$ cat config.mk
export PLATFORM = ihp-sg13g2
export DESIGN_NAME = timer_irq_ctrl
export DESIGN_NICKNAME = d
export VERILOG_FILES = /design/src/rtl/timer_pkg.sv /design/src/rtl/irq_pend.sv /design/src/rtl/timer_irq_ctrl.sv
export SDC_FILE = /design/constraint.sdc
export NUM_CORES = 1
export LEC_CHECK = 0
export BUFFER_PORTS_ARGS = -buffer_cell sg13g2_buf_2
export CORE_MARGIN = 22
export CORE_UTILIZATION = 55
export CTS_CLUSTER_DIAMETER = 30
export DETAILED_ROUTE_END_ITERATION = 10
export GPL_ROUTABILITY_DRIVEN = 0
export MAX_ROUTING_LAYER = Metal4
export PLACE_DENSITY = 0.85
export SYNTH_ARGS = -nofsm -noshare
export SYNTH_HDL_FRONTEND = slang
export SYNTH_SLANG_ARGS = --single-unit
$ cat constraint.sdc
create_clock -name Clk -period 2.8 [get_ports Clk]
set_clock_uncertainty 0.15 [all_clocks]
set_input_delay 0 -clock Clk [delete_from_list [all_inputs] [get_ports Clk]]
set_output_delay 0 -clock Clk [all_outputs]
set_load 0.005 [all_outputs]
$ cat src/rtl/timer_pkg.sv
// Shared types and defaults for the timer control / interrupt stage.
package timer_pkg;

    typedef enum logic [1:0] {
        StIdle = 2'd0,
        StArm  = 2'd1,
        StRun  = 2'd2
    } state_e;

    localparam int unsigned NDefault     = 32;
    localparam int unsigned MissWDefault = 8;

endpackage

$ cat src/rtl/irq_pend.sv
// Interrupt pending latch with req/ack handshake and a saturating overrun counter.
module irq_pend #(
    parameter int unsigned MissW = 8
) (
    input  logic             clk_i,
    input  logic             clr_i,
    input  logic             end_i,
    input  logic             ack_i,
    output logic             req_o,
    output logic [MissW-1:0] miss_cnt_o
);

    logic             req_q, req_d;
    logic [MissW-1:0] miss_q, miss_d;

    always_comb begin
        req_d  = req_q;
        miss_d = miss_q;
        // A new end beats a same-cycle ack, so the request stays up.
        if (end_i) begin
            req_d = 1'b1;
        end else if (ack_i) begin
            req_d = 1'b0;
        end
        if (end_i && req_q && !ack_i && (miss_q != '1)) begin
            miss_d = miss_q + MissW'(1);
        end
    end

    always_ff @(posedge clk_i) begin
        if (clr_i) begin
            req_q  <= 1'b0;
            miss_q <= '0;
        end else begin
            req_q  <= req_d;
            miss_q <= miss_d;
        end
    end

    assign req_o      = req_q;
    assign miss_cnt_o = miss_q;

endmodule

$ cat src/rtl/timer_irq_ctrl.sv
// Control FSM around the tick timer: arms/reloads it, runs it one-shot or periodic,
// and hands end-of-period events to the interrupt pending latch.
module timer_irq_ctrl
    import timer_pkg::*;
#(
    parameter int unsigned N      = NDefault,
    parameter int unsigned MISS_W = MissWDefault
) (
    input  logic              Clk,
    input  logic              Rst,
    input  logic              Pwr_off,
    input  logic              Start,
    input  logic              Stop,
    input  logic              Periodic,
    input  logic [N-1:0]      Period,
    input  logic              Tmr_end,
    output logic              Tmr_en,
    output logic [N-1:0]      Tmr_load,
    output logic              Tmr_rst,
    output logic              Irq_req,
    input  logic              Irq_ack,
    output logic              Busy,
    output logic [MISS_W-1:0] Miss_cnt
);

    state_e         state_q, state_d;
    logic [N-1:0]   period_q, period_d;
    logic           mode_q, mode_d;
    logic           clr;
    logic           start_ok;
    logic           end_ok;

    assign clr      = Rst | Pwr_off;
    assign start_ok = Start && (Period != '0);
    assign end_ok   = Tmr_end && (state_q == StRun);

    always_ff @(posedge Clk) begin
        if (clr) begin
            state_q  <= StIdle;
            period_q <= '0;
            mode_q   <= 1'b0;
        end else begin
            state_q  <= state_d;
            period_q <= period_d;
            mode_q   <= mode_d;
        end
    end

    always_comb begin
        state_d  = state_q;
        period_d = period_q;
        mode_d   = mode_q;
        if (Stop) begin
            state_d = StIdle;
        end else if (start_ok) begin
            // Start from any state (re)arms with freshly sampled period and mode.
            state_d  = StArm;
            period_d = Period;
            mode_d   = Periodic;
        end else begin
            unique case (state_q)
                StIdle:  state_d = StIdle;
                StArm:   state_d = StRun;
                StRun:   if (Tmr_end && !mode_q) state_d = StIdle;
                default: state_d = StIdle;
            endcase
        end
    end

    always_comb begin
        Tmr_en  = (state_q == StRun);
        Tmr_rst = (state_q == StArm);
        Busy    = (state_q == StArm) || (state_q == StRun);
    end

    assign Tmr_load = period_q - N'(1);

    irq_pend #(
        .MissW (MISS_W)
    ) u_irq_pend (
        .clk_i      (Clk),
        .clr_i      (clr),
        .end_i      (end_ok),
        .ack_i      (Irq_ack),
        .req_o      (Irq_req),
        .miss_cnt_o (Miss_cnt)
    );

endmodule

==> results of run 1 <==
[sequential cells by signal, summed over array words and instances (netlist names)]
name	cells
state_q	2
u_irq_pend.miss_cnt_o	8
u_irq_pend.req_o	1
period_q	32
mode_q	1
[routing by layer]
metal | track usage | up-vias | part of all wire
Metal4 | 0.003941 | 0 | 0.056
Metal5 | - | - | 0
Metal2 | 0.2449 | 1254 | 0.53
Metal1 | - | 1406 | -
Metal3 | 0.1330 | 107 | 0.42
[critical path: cells and delay by family]
kind / cells / cell delay (ns)
AO/OA/AOI/OAI: 2 / 0.47
buffers and inverters: 5 / 1.23
AND/OR/NAND/NOR: 3 / 0.57
[power by group]
part           internal, uW  total, uW  switching (uW)
clock                   122        262             139
combinational           134        258             124
sequential              861        869            8.06
[layout make-up]
| cell class | count | area (um^2) |
|---|---|---|
| Sequential cell | 44 | 2156 |
| Multi-Input combinational cell | 233 | 2257 |
| Clock inverter | 4 | 21.77 |
| Clock buffer | 9 | 130.6 |
| Fill cell | 297 | 1344 |
| Timing Repair Buffer | 149 | 1631 |
| Inverter | 5 | 27.22 |
| Tie cell | 44 | 319.3 |
[per-stage QoR]
stage                 util  setup slack, ns  total power (uW)
finish              0.8295           0.4811              1388
global route        0.8295           0.3635              1438
detailed placement  0.7191           0.9778              1097
global placement    0.7191            1.114              1092
floorplan                -            1.549             987.3
CTS                 0.8295           0.5679              1386
[synthesized netlist by cell type (all sizes together) (3+ instances only)]
library cell  instances
or4                   3
and2                  4
inv                   5
buf                  15
nor2b                 5
nand4                 6
nand2b                7
nor4                 14
nand2                39
o21ai                41
or2                   5
dfrbpq               44
nand3                38
xnor2                19
a21oi                 3
xor2                 12
nor3                 20
nor2                 15
[cells in the final DEF (no fill, tap or decap)]
master / instances
a21oi_1: 3
nor3_1: 20
dfrbpq_1: 44
inv_1: 9
nand4_1: 6
and2_1: 4
nor2_1: 15
xnor2_1: 19
dlygate4sd3_1: 44
nand3_1: 38
nor4_1: 13
tiehi: 44
nor4_2: 1
nand2_1: 39
o21ai_1: 41
or4_1: 3
buf_2: 83
xor2_1: 12
nand2b_1: 7
buf_1: 22
or3_1: 1
or2_1: 5
nor2b_1: 5
and4_1: 1
buf_4: 9
[cell families (layout without fill, tap and decap cells)]
family / after synthesis / after routing / share of synthesized area
AND/OR/NAND/NOR: 158 / 158 / 0.3084
flip-flops: 44 / 44 / 0.4722
other: 1 / 44 / 0.001590
AO/OA/AOI/OAI: 44 / 44 / 0.08744
XOR/XNOR: 31 / 31 / 0.09857
buffers and inverters: 20 / 167 / 0.03180
[final timing paths]
kind         cells after the start                                     to  slack, ns
min reg2reg                      2  u_irq_pend.miss_cnt_o[7]$_SDFFE_PP0P_       0.16
max reg2reg                      5                state_q[1]$_SDFFE_PP0P_       1.42
max                             10              period_q[24]$_SDFFE_PP0P_       0.48
min                              4  u_irq_pend.miss_cnt_o[1]$_SDFFE_PP0P_       0.03
[repair_timing]
item	in CTS	in global routing
hold buffers	44	0
gates resized for setup	0	0
hold endpoints to repair	44	0
==> flow_summary.json, run 1 <==
{
  "dp.cells": 431,
  "slowest_stage": "o21ai_1",
  "final_cell_area_um2": 6543,
  "synthDistinctLibCells": 23,
  "grt_max_degree": 9,
  "fin_tns_setup_ns": 0,
  "fin_cells": 488,
  "p_leak_uw": 0.1335,
  "clkLatencyLatePin_ns": 0.23,
  "crit_fanout": 8,
  "ir_drop_uv": 2144,
  "maxSlewHeadroom": 0.8272,
  "yosysTopAreaCellShare": 0.4722,
  "crit_required_ns": 2.76,
  "finalSetupViolCount": 0,
  "cts.sinks": 44,
  "synth_area_leaders": "dfrbpq_1 47%, o21ai_1 8.1%, nand3_1 7.6%",
  "wl_metal4_um": 678,
  "synth_largest_area_cell": "dfrbpq_1",
  "final.min_clock_period_ns": 2.319,
  "wl_metal3_mm": 5.016,
  "antenna_found_initial": 0,
  "fin_nets": 526,
  "fanout_violations": 0,
  "hold_class": "in -> reg",
  "grt_overflow": 0,
  "finalHoldViolCount": 0,
  "rsz0062_at_grt": "no",
  "wl_metal2_mm": 6.312,
  "path_clk_slew_ns": 0.04,
  "cp.arrival_ns": 2.28,
  "seq_area_frac_synth": 0.4722,
  "startpoint": "Period[28]",
  "cts_buffers": 9,
  "io_buffers": 83,
  "r2r_start": "state_q[1]$_SDFFE_PP0P_",
  "cts.htree.levels": 3,
  "hpwlAfterDp_mm": 8.389,
  "worst_pin_slew_ns": 0.4334,
  "p_per_area_nw_per_um2": 212.2,
  "drc": 0,
  "tritoncts": "built",
  "routed_via_density": 5.670,
  "initial_core_util": 0.5788,
  "root_buffer": "buf_4",
  "post-route-period-util": 0.8282,
  "postCtsSetupBuffers": 0,
  "wl_per_cell_um": 24.61,
  "hold_path.startpoint": "Rst",
  "clockBufferDepth": 2,
  "die-area_um2": 18250,
  "die_h_um": 135.1,
  "grt_util_all_layers": 0.1278,
  "max_freq_mhz": 431.2,
  "grt_pass1_wl_mm": 18.28,
  "syn_to_final_growth_pct": 43.32,
  "end_kind": "flop",
  "status": "finished clean",
  "ys.flop_type": "dfrbpq_1",
  "core-area_um2": 7887,
  "netlist_area_um2": 4565,
  "drv_cap": 0,
  "slowest_delay_ns": 0.41,
  "die_w_um": 135.1,
  "firstDrtPassIters": 4,
  "ys_ff_latch": 44,
  "wirelength_mm": 12.01,
  "path_class": "in -> reg",
  "drtIter0Drc": 177,
  "drive_gt1_frac": 0.1906,
  "cp-start-kind": "primary input",
  "yosys_warnings": 1,
  "via_count": 2767,
  "ioPinCount": 84,
  "drtAntennaViolNets": 0,
  "syn_inst": 298,
  "grt_pass1_vias": 2751,
  "place_area_um2": 5672,
  "rows": 23,
  "tap_cells": 0,
  "holdWs_ns": 0.03278,
  "crit_chain": "dlygate4sd3_1, buf_2, nor4_1, nand4_1, o21ai_1, buf_1, buf_1, nand3_1, o21ai_1, dlygate4sd3_1",
  "avgSynthCellArea_um2": 15.32,
  "antenna_cells": 0,
  "slew_viol_final": 0
}
Power figures use the tool's default switching activity.
==> run 2, diff against run 1 <==
--- a/config.mk
+++ b/config.mk
@@ -7,12 +7,12 @@
 export LEC_CHECK = 0
 export BUFFER_PORTS_ARGS = -buffer_cell sg13g2_buf_2
 export CORE_MARGIN = 22
-export CORE_UTILIZATION = 55
+export CORE_UTILIZATION = 53
 export CTS_CLUSTER_DIAMETER = 30
 export DETAILED_ROUTE_END_ITERATION = 10
 export GPL_ROUTABILITY_DRIVEN = 0
 export MAX_ROUTING_LAYER = Metal4
-export PLACE_DENSITY = 0.85
+export PLACE_DENSITY = 0.82
 export SYNTH_ARGS = -nofsm -noshare
 export SYNTH_HDL_FRONTEND = slang
 export SYNTH_SLANG_ARGS = --single-unit
==> constraint.sdc (replaced) <==
create_clock -name Clk -period 2.4 [get_ports Clk]
set_clock_uncertainty 0.15 [all_clocks]
set_input_delay 0 -clock Clk [delete_from_list [all_inputs] [get_ports Clk]]
set_output_delay 0 -clock Clk [all_outputs]
set_load 0.005 [all_outputs]
==> run 2 against run 1 <==
Against the previous run: first-iteration DRC count grew 6.2%; die area is 2.5% higher; total power increased by 17%; worst hold slack gained 0.12 ns; utilization shrank 4.9 points; non-clock buffer count unchanged; largest power group unchanged; via count shrank 1.6%; wire length down 5.0%; global-route usage decreased by 1.1 points; sequential cell count is the same.
==> flow_summary.json, run 2 (synthesis gave the netlist of run 1 again) <==
{
  "syn_to_final_growth_pct": 43.72,
  "crit_fanout": 8,
  "post-route-period-util": 0.8726,
  "max_freq_mhz": 477.5,
  "antenna_found_initial": 0,
  "drive_gt1_frac": 0.1906,
  "root_buffer": "buf_4",
  "grt_util_all_layers": 0.1171,
  "dp.cells": 429,
  "core-area_um2": 8404,
  "dp_slack_ns": 0.7170,
  "drv_cap": 0,
  "crit-reg2reg-capture": "u_irq_pend.miss_cnt_o[1]$_SDFFE_PP0P_",
  "finalSetupViolCount": 0,
  "grt_overflow": 0,
  "via_count": 2722,
  "fillers": 369,
  "reg2reg_slack_ns": 0.71,
  "maxSlewHeadroom": 0.8652,
  "ff_latch_area_um2": 2156,
  "hpwlAfterDp_mm": 8.434,
  "clockBufferDepth": 2,
  "drtIter0Drc": 188,
  "crit_buf_inv": 4,
  "io_buffers": 83,
  "die-area_um2": 18720,
  "multi_input_area_um2": 2257,
  "switching_share": 0.1956,
  "crit_chain": "dlygate4sd3_1, buf_2, nor4_1, nand4_1, o21ai_1, buf_1, nand3_1, o21ai_1, dlygate4sd3_1",
  "crit_required_ns": 2.37,
  "grt_max_degree": 9,
  "p_leak_uw": 0.1598,
  "cpLargestDelayFamily": "buffers and inverters",
  "power_frac_clock": 0.191,
  "cts.sinks": 44,
  "tap_cells": 0,
  "ioPinCount": 84,
  "largest_register_ffs": 32,
  "r2r_start": "u_irq_pend.miss_cnt_o[2]$_SDFFE_PP0P_",
  "wl_per_cell_um": 23.37,
  "rsz0062_at_grt": "no",
  "slowest_stage": "dlygate4sd3_1",
  "cts_buffers": 9,
  "hold_path_end": "mode_q$_SDFFE_PP0P_",
  "path_clk_slew_ns": 0.05,
  "die_w_um": 136.8,
  "setup_slack_ns": 0.3058,
  "fanout_violations": 0,
  "status": "finished clean",
  "drtAntennaViolNets": 0,
  "ir_drop_uv": 3555,
  "drc": 0,
  "p_sw_uw": 317.1,
  "firstDrtPassIters": 4,
  "final_common_cell": "buf_2",
  "die_h_um": 136.8,
  "path_class": "in -> reg",
  "antenna_cells": 0,
  "slew_viol_final": 0,
  "hold_path.startpoint": "mode_q$_SDFFE_PP0P_",
  "regMostFlops": "period_q",
  "finalHoldViolCount": 0,
  "cp.arrival_ns": 2.06,
  "hold_class": "reg -> reg",
  "worst_pin_slew_ns": 0.3380,
  "cellInternalPower_uw": 1304,
  "layout_common_cells": "83 x buf_2, 46 x dlygate4sd3_1, 44 x dfrbpq_1, 44 x tiehi, 41 x o21ai_1",
  "worstHoldPathCells": 2,
  "fin_tns_setup_ns": 0,
  "slowest_delay_ns": 0.39,
  "reg2reg_depth": 6,
  "fin_nets": 526,
  "final.min_clock_period_ns": 2.094,
  "combPwrFrac": 0.184,
  "cp-start-kind": "primary input",
  "grt_pass1_wl_mm": 17.78,
  "rows": 24,
  "seqPwrFrac": 0.625,
  "end_kind": "flop",
  "fin_cells": 488,
  "grt_pass1_vias": 2655,
  "routed_via_density": 5.578,
  "clkLatencyLatePin_ns": 0.23,
  "p_per_area_nw_per_um2": 247.1,
  "cts.htree.levels": 3,
  "tritoncts": "built",
  "wirelength_mm": 11.41,
  "initial_core_util": 0.5432
}
[run 2: what timing repair did]
| item | 4_1_cts | 5_1_grt |
|---|---|---|
| resized for setup | 0 | 0 |
| setup buffers | 0 | 0 |
| hold endpoints to repair | 43 | 0 |
| hold buffers | 46 | 0 |
[run 2: routing by layer]
| layer | vias up | GRT usage | routed length (um) |
|---|---|---|---|
| Metal1 | 1412 | - | - |
| Metal2 | 1251 | 0.2375 | 6609 |
| Metal3 | 59 | 0.1148 | 4557 |
| Metal4 | 0 | 0 | 240 |
| Metal5 | - | - | 0 |
[run 2: worst max-delay path by stage]
stage                                   startpoint                        end  slack (ns)  cells after the start
after floorplan           period_q[0]$_SDFFE_PP0P_               Tmr_load[31]        1.15                      5
after global placement                   Period[0]   period_q[1]$_SDFFE_PP0P_        0.78                      8
after detailed placement                 Period[0]  period_q[19]$_SDFFE_PP0P_        0.72                      8
after CTS                                Period[0]  period_q[23]$_SDFFE_PP0P_        0.35                      9
after global routing                     Period[9]  period_q[23]$_SDFFE_PP0P_        0.17                      9
final                                    Period[9]  period_q[23]$_SDFFE_PP0P_        0.31                      9
[run 2: power by group through the flow]
stage,logic (uW),registers (uW),clock network (uW)
6_report,299,1010,309
5_1_grt,326,1010,347
4_1_cts,295,1010,316
3_5_place_dp,252,1030,0
3_3_place_gp,248,1030,0
2_1_floorplan,128,1020,0
[run 2: metrics by stage]
step	total power [uW]	area, um^2	utilization	hold slack [ns]
6_report	1621	6561	0.7807	0.1539
5_1_grt	1685	6561	0.7807	0.1558
4_1_cts	1624	6561	0.7807	0.1569
3_5_place_dp	1279	5657	0.6731	-0.003303
3_3_place_gp	1274	5657	0.6731	-0.001650
2_1_floorplan	1152	4877	-	-0.09128
[run 2: cell type report]
class,instances,area share
Multi-Input combinational cell,233,0.3440
Sequential cell,44,0.3285
Tie cell,44,0.04867
Clock buffer,9,0.01991
Clock inverter,4,0.003319
Timing Repair Buffer,149,0.2514
Inverter,5,0.004148
[run 2: tightest hold or removal path, cell delays in order (launching register included)]
cell	delay, ns
dfrbpq_1	0.19
nand3_1	0.04
o21ai_1	0.04
==> run 3, diff against run 2 <==
--- a/config.mk
+++ b/config.mk
@@ -7,12 +7,12 @@
 export LEC_CHECK = 0
 export BUFFER_PORTS_ARGS = -buffer_cell sg13g2_buf_2
 export CORE_MARGIN = 22
-export CORE_UTILIZATION = 53
+export CORE_UTILIZATION = 46
 export CTS_CLUSTER_DIAMETER = 30
 export DETAILED_ROUTE_END_ITERATION = 10
 export GPL_ROUTABILITY_DRIVEN = 0
 export MAX_ROUTING_LAYER = Metal4
-export PLACE_DENSITY = 0.82
+export PLACE_DENSITY = 0.73
 export SYNTH_ARGS = -nofsm -noshare
 export SYNTH_HDL_FRONTEND = slang
 export SYNTH_SLANG_ARGS = --single-unit
==> run 3 against run 2 <==
Against the previous run: final cell count grew 0.61%; via count shrank 4.1%; register-to-register slack gained 0.09 ns; sequential cell count is the same; fmax grew 3.5%; largest cell class unchanged.
==> flow_summary.json, run 3 (synthesis gave the netlist of run 1 again) <==
{
  "wl_per_cell_um": 22.12,
  "combPwrFrac": 0.184,
  "root_buffer": "buf_4",
  "wirelength_mm": 10.86,
  "grt_max_degree": 9,
  "grt_pass1_wl_mm": 16.29,
  "postCtsSetupBuffers": 0,
  "final_common_cell": "buf_2",
  "final_cell_area_um2": 6604,
  "switching_share": 0.1928,
  "drc": 0,
  "end_kind": "flop",
  "drv_cap": 0,
  "drtAntennaViolNets": 0,
  "hpwlAfterDp_mm": 8.301,
  "core-area_um2": 9765,
  "io_buffers": 83,
  "largest_register_ffs": 32,
  "path_clk_slew_ns": 0.05,
  "cp-start-kind": "primary input",
  "crit_fanout": 6,
  "maxSlewHeadroom": 0.8616,
  "final.min_clock_period_ns": 2.023,
  "p_sw_uw": 311.6,
  "cellInternalPower_uw": 1304,
  "grt_pass1_vias": 2558,
  "via_count": 2611,
  "finalHoldViolCount": 0,
  "place_area_um2": 5668,
  "grt_overflow": 0,
  "die_w_um": 143.6,
  "clkLatencyLatePin_ns": 0.23,
  "max_freq_mhz": 494.2,
  "grt_util_all_layers": 0.1002,
  "hold_class": "in -> reg",
  "fin_tns_setup_ns": 0,
  "post-route-period-util": 0.8431,
  "die-area_um2": 20630,
  "finalSetupViolCount": 0,
  "initial_core_util": 0.4675,
  "rows": 26,
  "antenna_found_initial": 0,
  "drive_gt1_frac": 0.1935,
  "slew_viol_final": 0,
  "worst_pin_slew_ns": 0.3470,
  "hold_buffers": 48,
  "p_leak_uw": 0.2364,
  "regMostFlops": "period_q",
  "firstDrtPassIters": 4,
  "cp.arrival_ns": 1.98,
  "p_per_area_nw_per_um2": 244.7,
  "fanout_violations": 0,
  "clockBufferDepth": 2,
  "routed_via_density": 5.318,
  "cts_buffers": 9,
  "p_total_uw": 1616,
  "power_frac_clock": 0.190,
  "die_h_um": 143.6,
  "cts.sinks": 44,
  "layout_common_cells": "85 x buf_2, 48 x dlygate4sd3_1, 44 x dfrbpq_1, 44 x tiehi, 41 x o21ai_1",
  "drtIter0Drc": 160,
  "fin_nets": 529,
  "cts.htree.levels": 3,
  "cts_resized": 0,
  "path_class": "in -> reg",
  "crit_required_ns": 2.36,
  "tritoncts": "built",
  "ioPinCount": 84,
  "tap_cells": 0,
  "ir_drop_uv": 3047,
  "fillers": 490,
  "syn_to_final_growth_pct": 44.67,
  "seqPwrFrac": 0.627,
  "antenna_cells": 0,
  "status": "finished clean",
  "reg2reg_slack_ns": 0.80,
  "rsz0062_at_grt": "no"
}
run 3: critical path: stages:
cell	delay, ns
dlygate4sd3_1	0.37
buf_2	0.09
nor4_1	0.23
nand4_1	0.20
o21ai_1	0.30
buf_1	0.20
nand3_1	0.12
o21ai_1	0.07
dlygate4sd3_1	0.40
run 3: cell type report:
class / instances / area, um^2 / area share
clock buffers: 9 / 130.6 / 0.01978
inverters: 5 / 27.22 / 0.004121
repair buffers: 152 / 1693 / 0.2563
multi-input cells: 233 / 2257 / 0.3418
flip-flops and latches: 44 / 2156 / 0.3264
clock inverters: 4 / 21.77 / 0.003297
tie cells: 44 / 319.3 / 0.04835
run 3: power by group through the flow:
stage          combinational, uW  sequential (uW)  clock (uW)
3_5_place_dp                 255             1030           0
5_1_grt                      327             1010         340
6_report                     297             1010         306
4_1_cts                      298             1010         316
2_1_floorplan                128             1020           0
3_3_place_gp                 252             1030           0
run 3: path summary, 6_finish.rpt:
path	to	start	depth (start not counted)
setup reg to reg	u_irq_pend.req_o$_SDFFE_PP0P_	state_q[1]$_SDFFE_PP0P_	5
hold reg to reg	period_q[31]$_SDFFE_PP0P_	period_q[31]$_SDFFE_PP0P_	2
hold / removal	u_irq_pend.miss_cnt_o[1]$_SDFFE_PP0P_	Pwr_off	4
setup / recovery	period_q[13]$_SDFFE_PP0P_	Period[8]	9
run 3: through the flow:
step                      cells  hold slack (ns)  worst slack [ns]    util
after floorplan             341         -0.09128             1.149       -
after global placement      430         0.004391            0.8097  0.5805
after detailed placement    430          0.01607            0.7201  0.5805
after CTS                   491          0.03506            0.4730  0.6763
after global routing        491          0.05683            0.2688  0.6763
final                       491          0.04021            0.3766  0.6763
run 3: metal layers:
layer	up-vias	track usage	wire, um
Metal5	-	-	0
Metal4	0	0.002789	349
Metal3	73	0.1027	4373
Metal2	1128	0.1943	6139
Metal1	1410	-	-
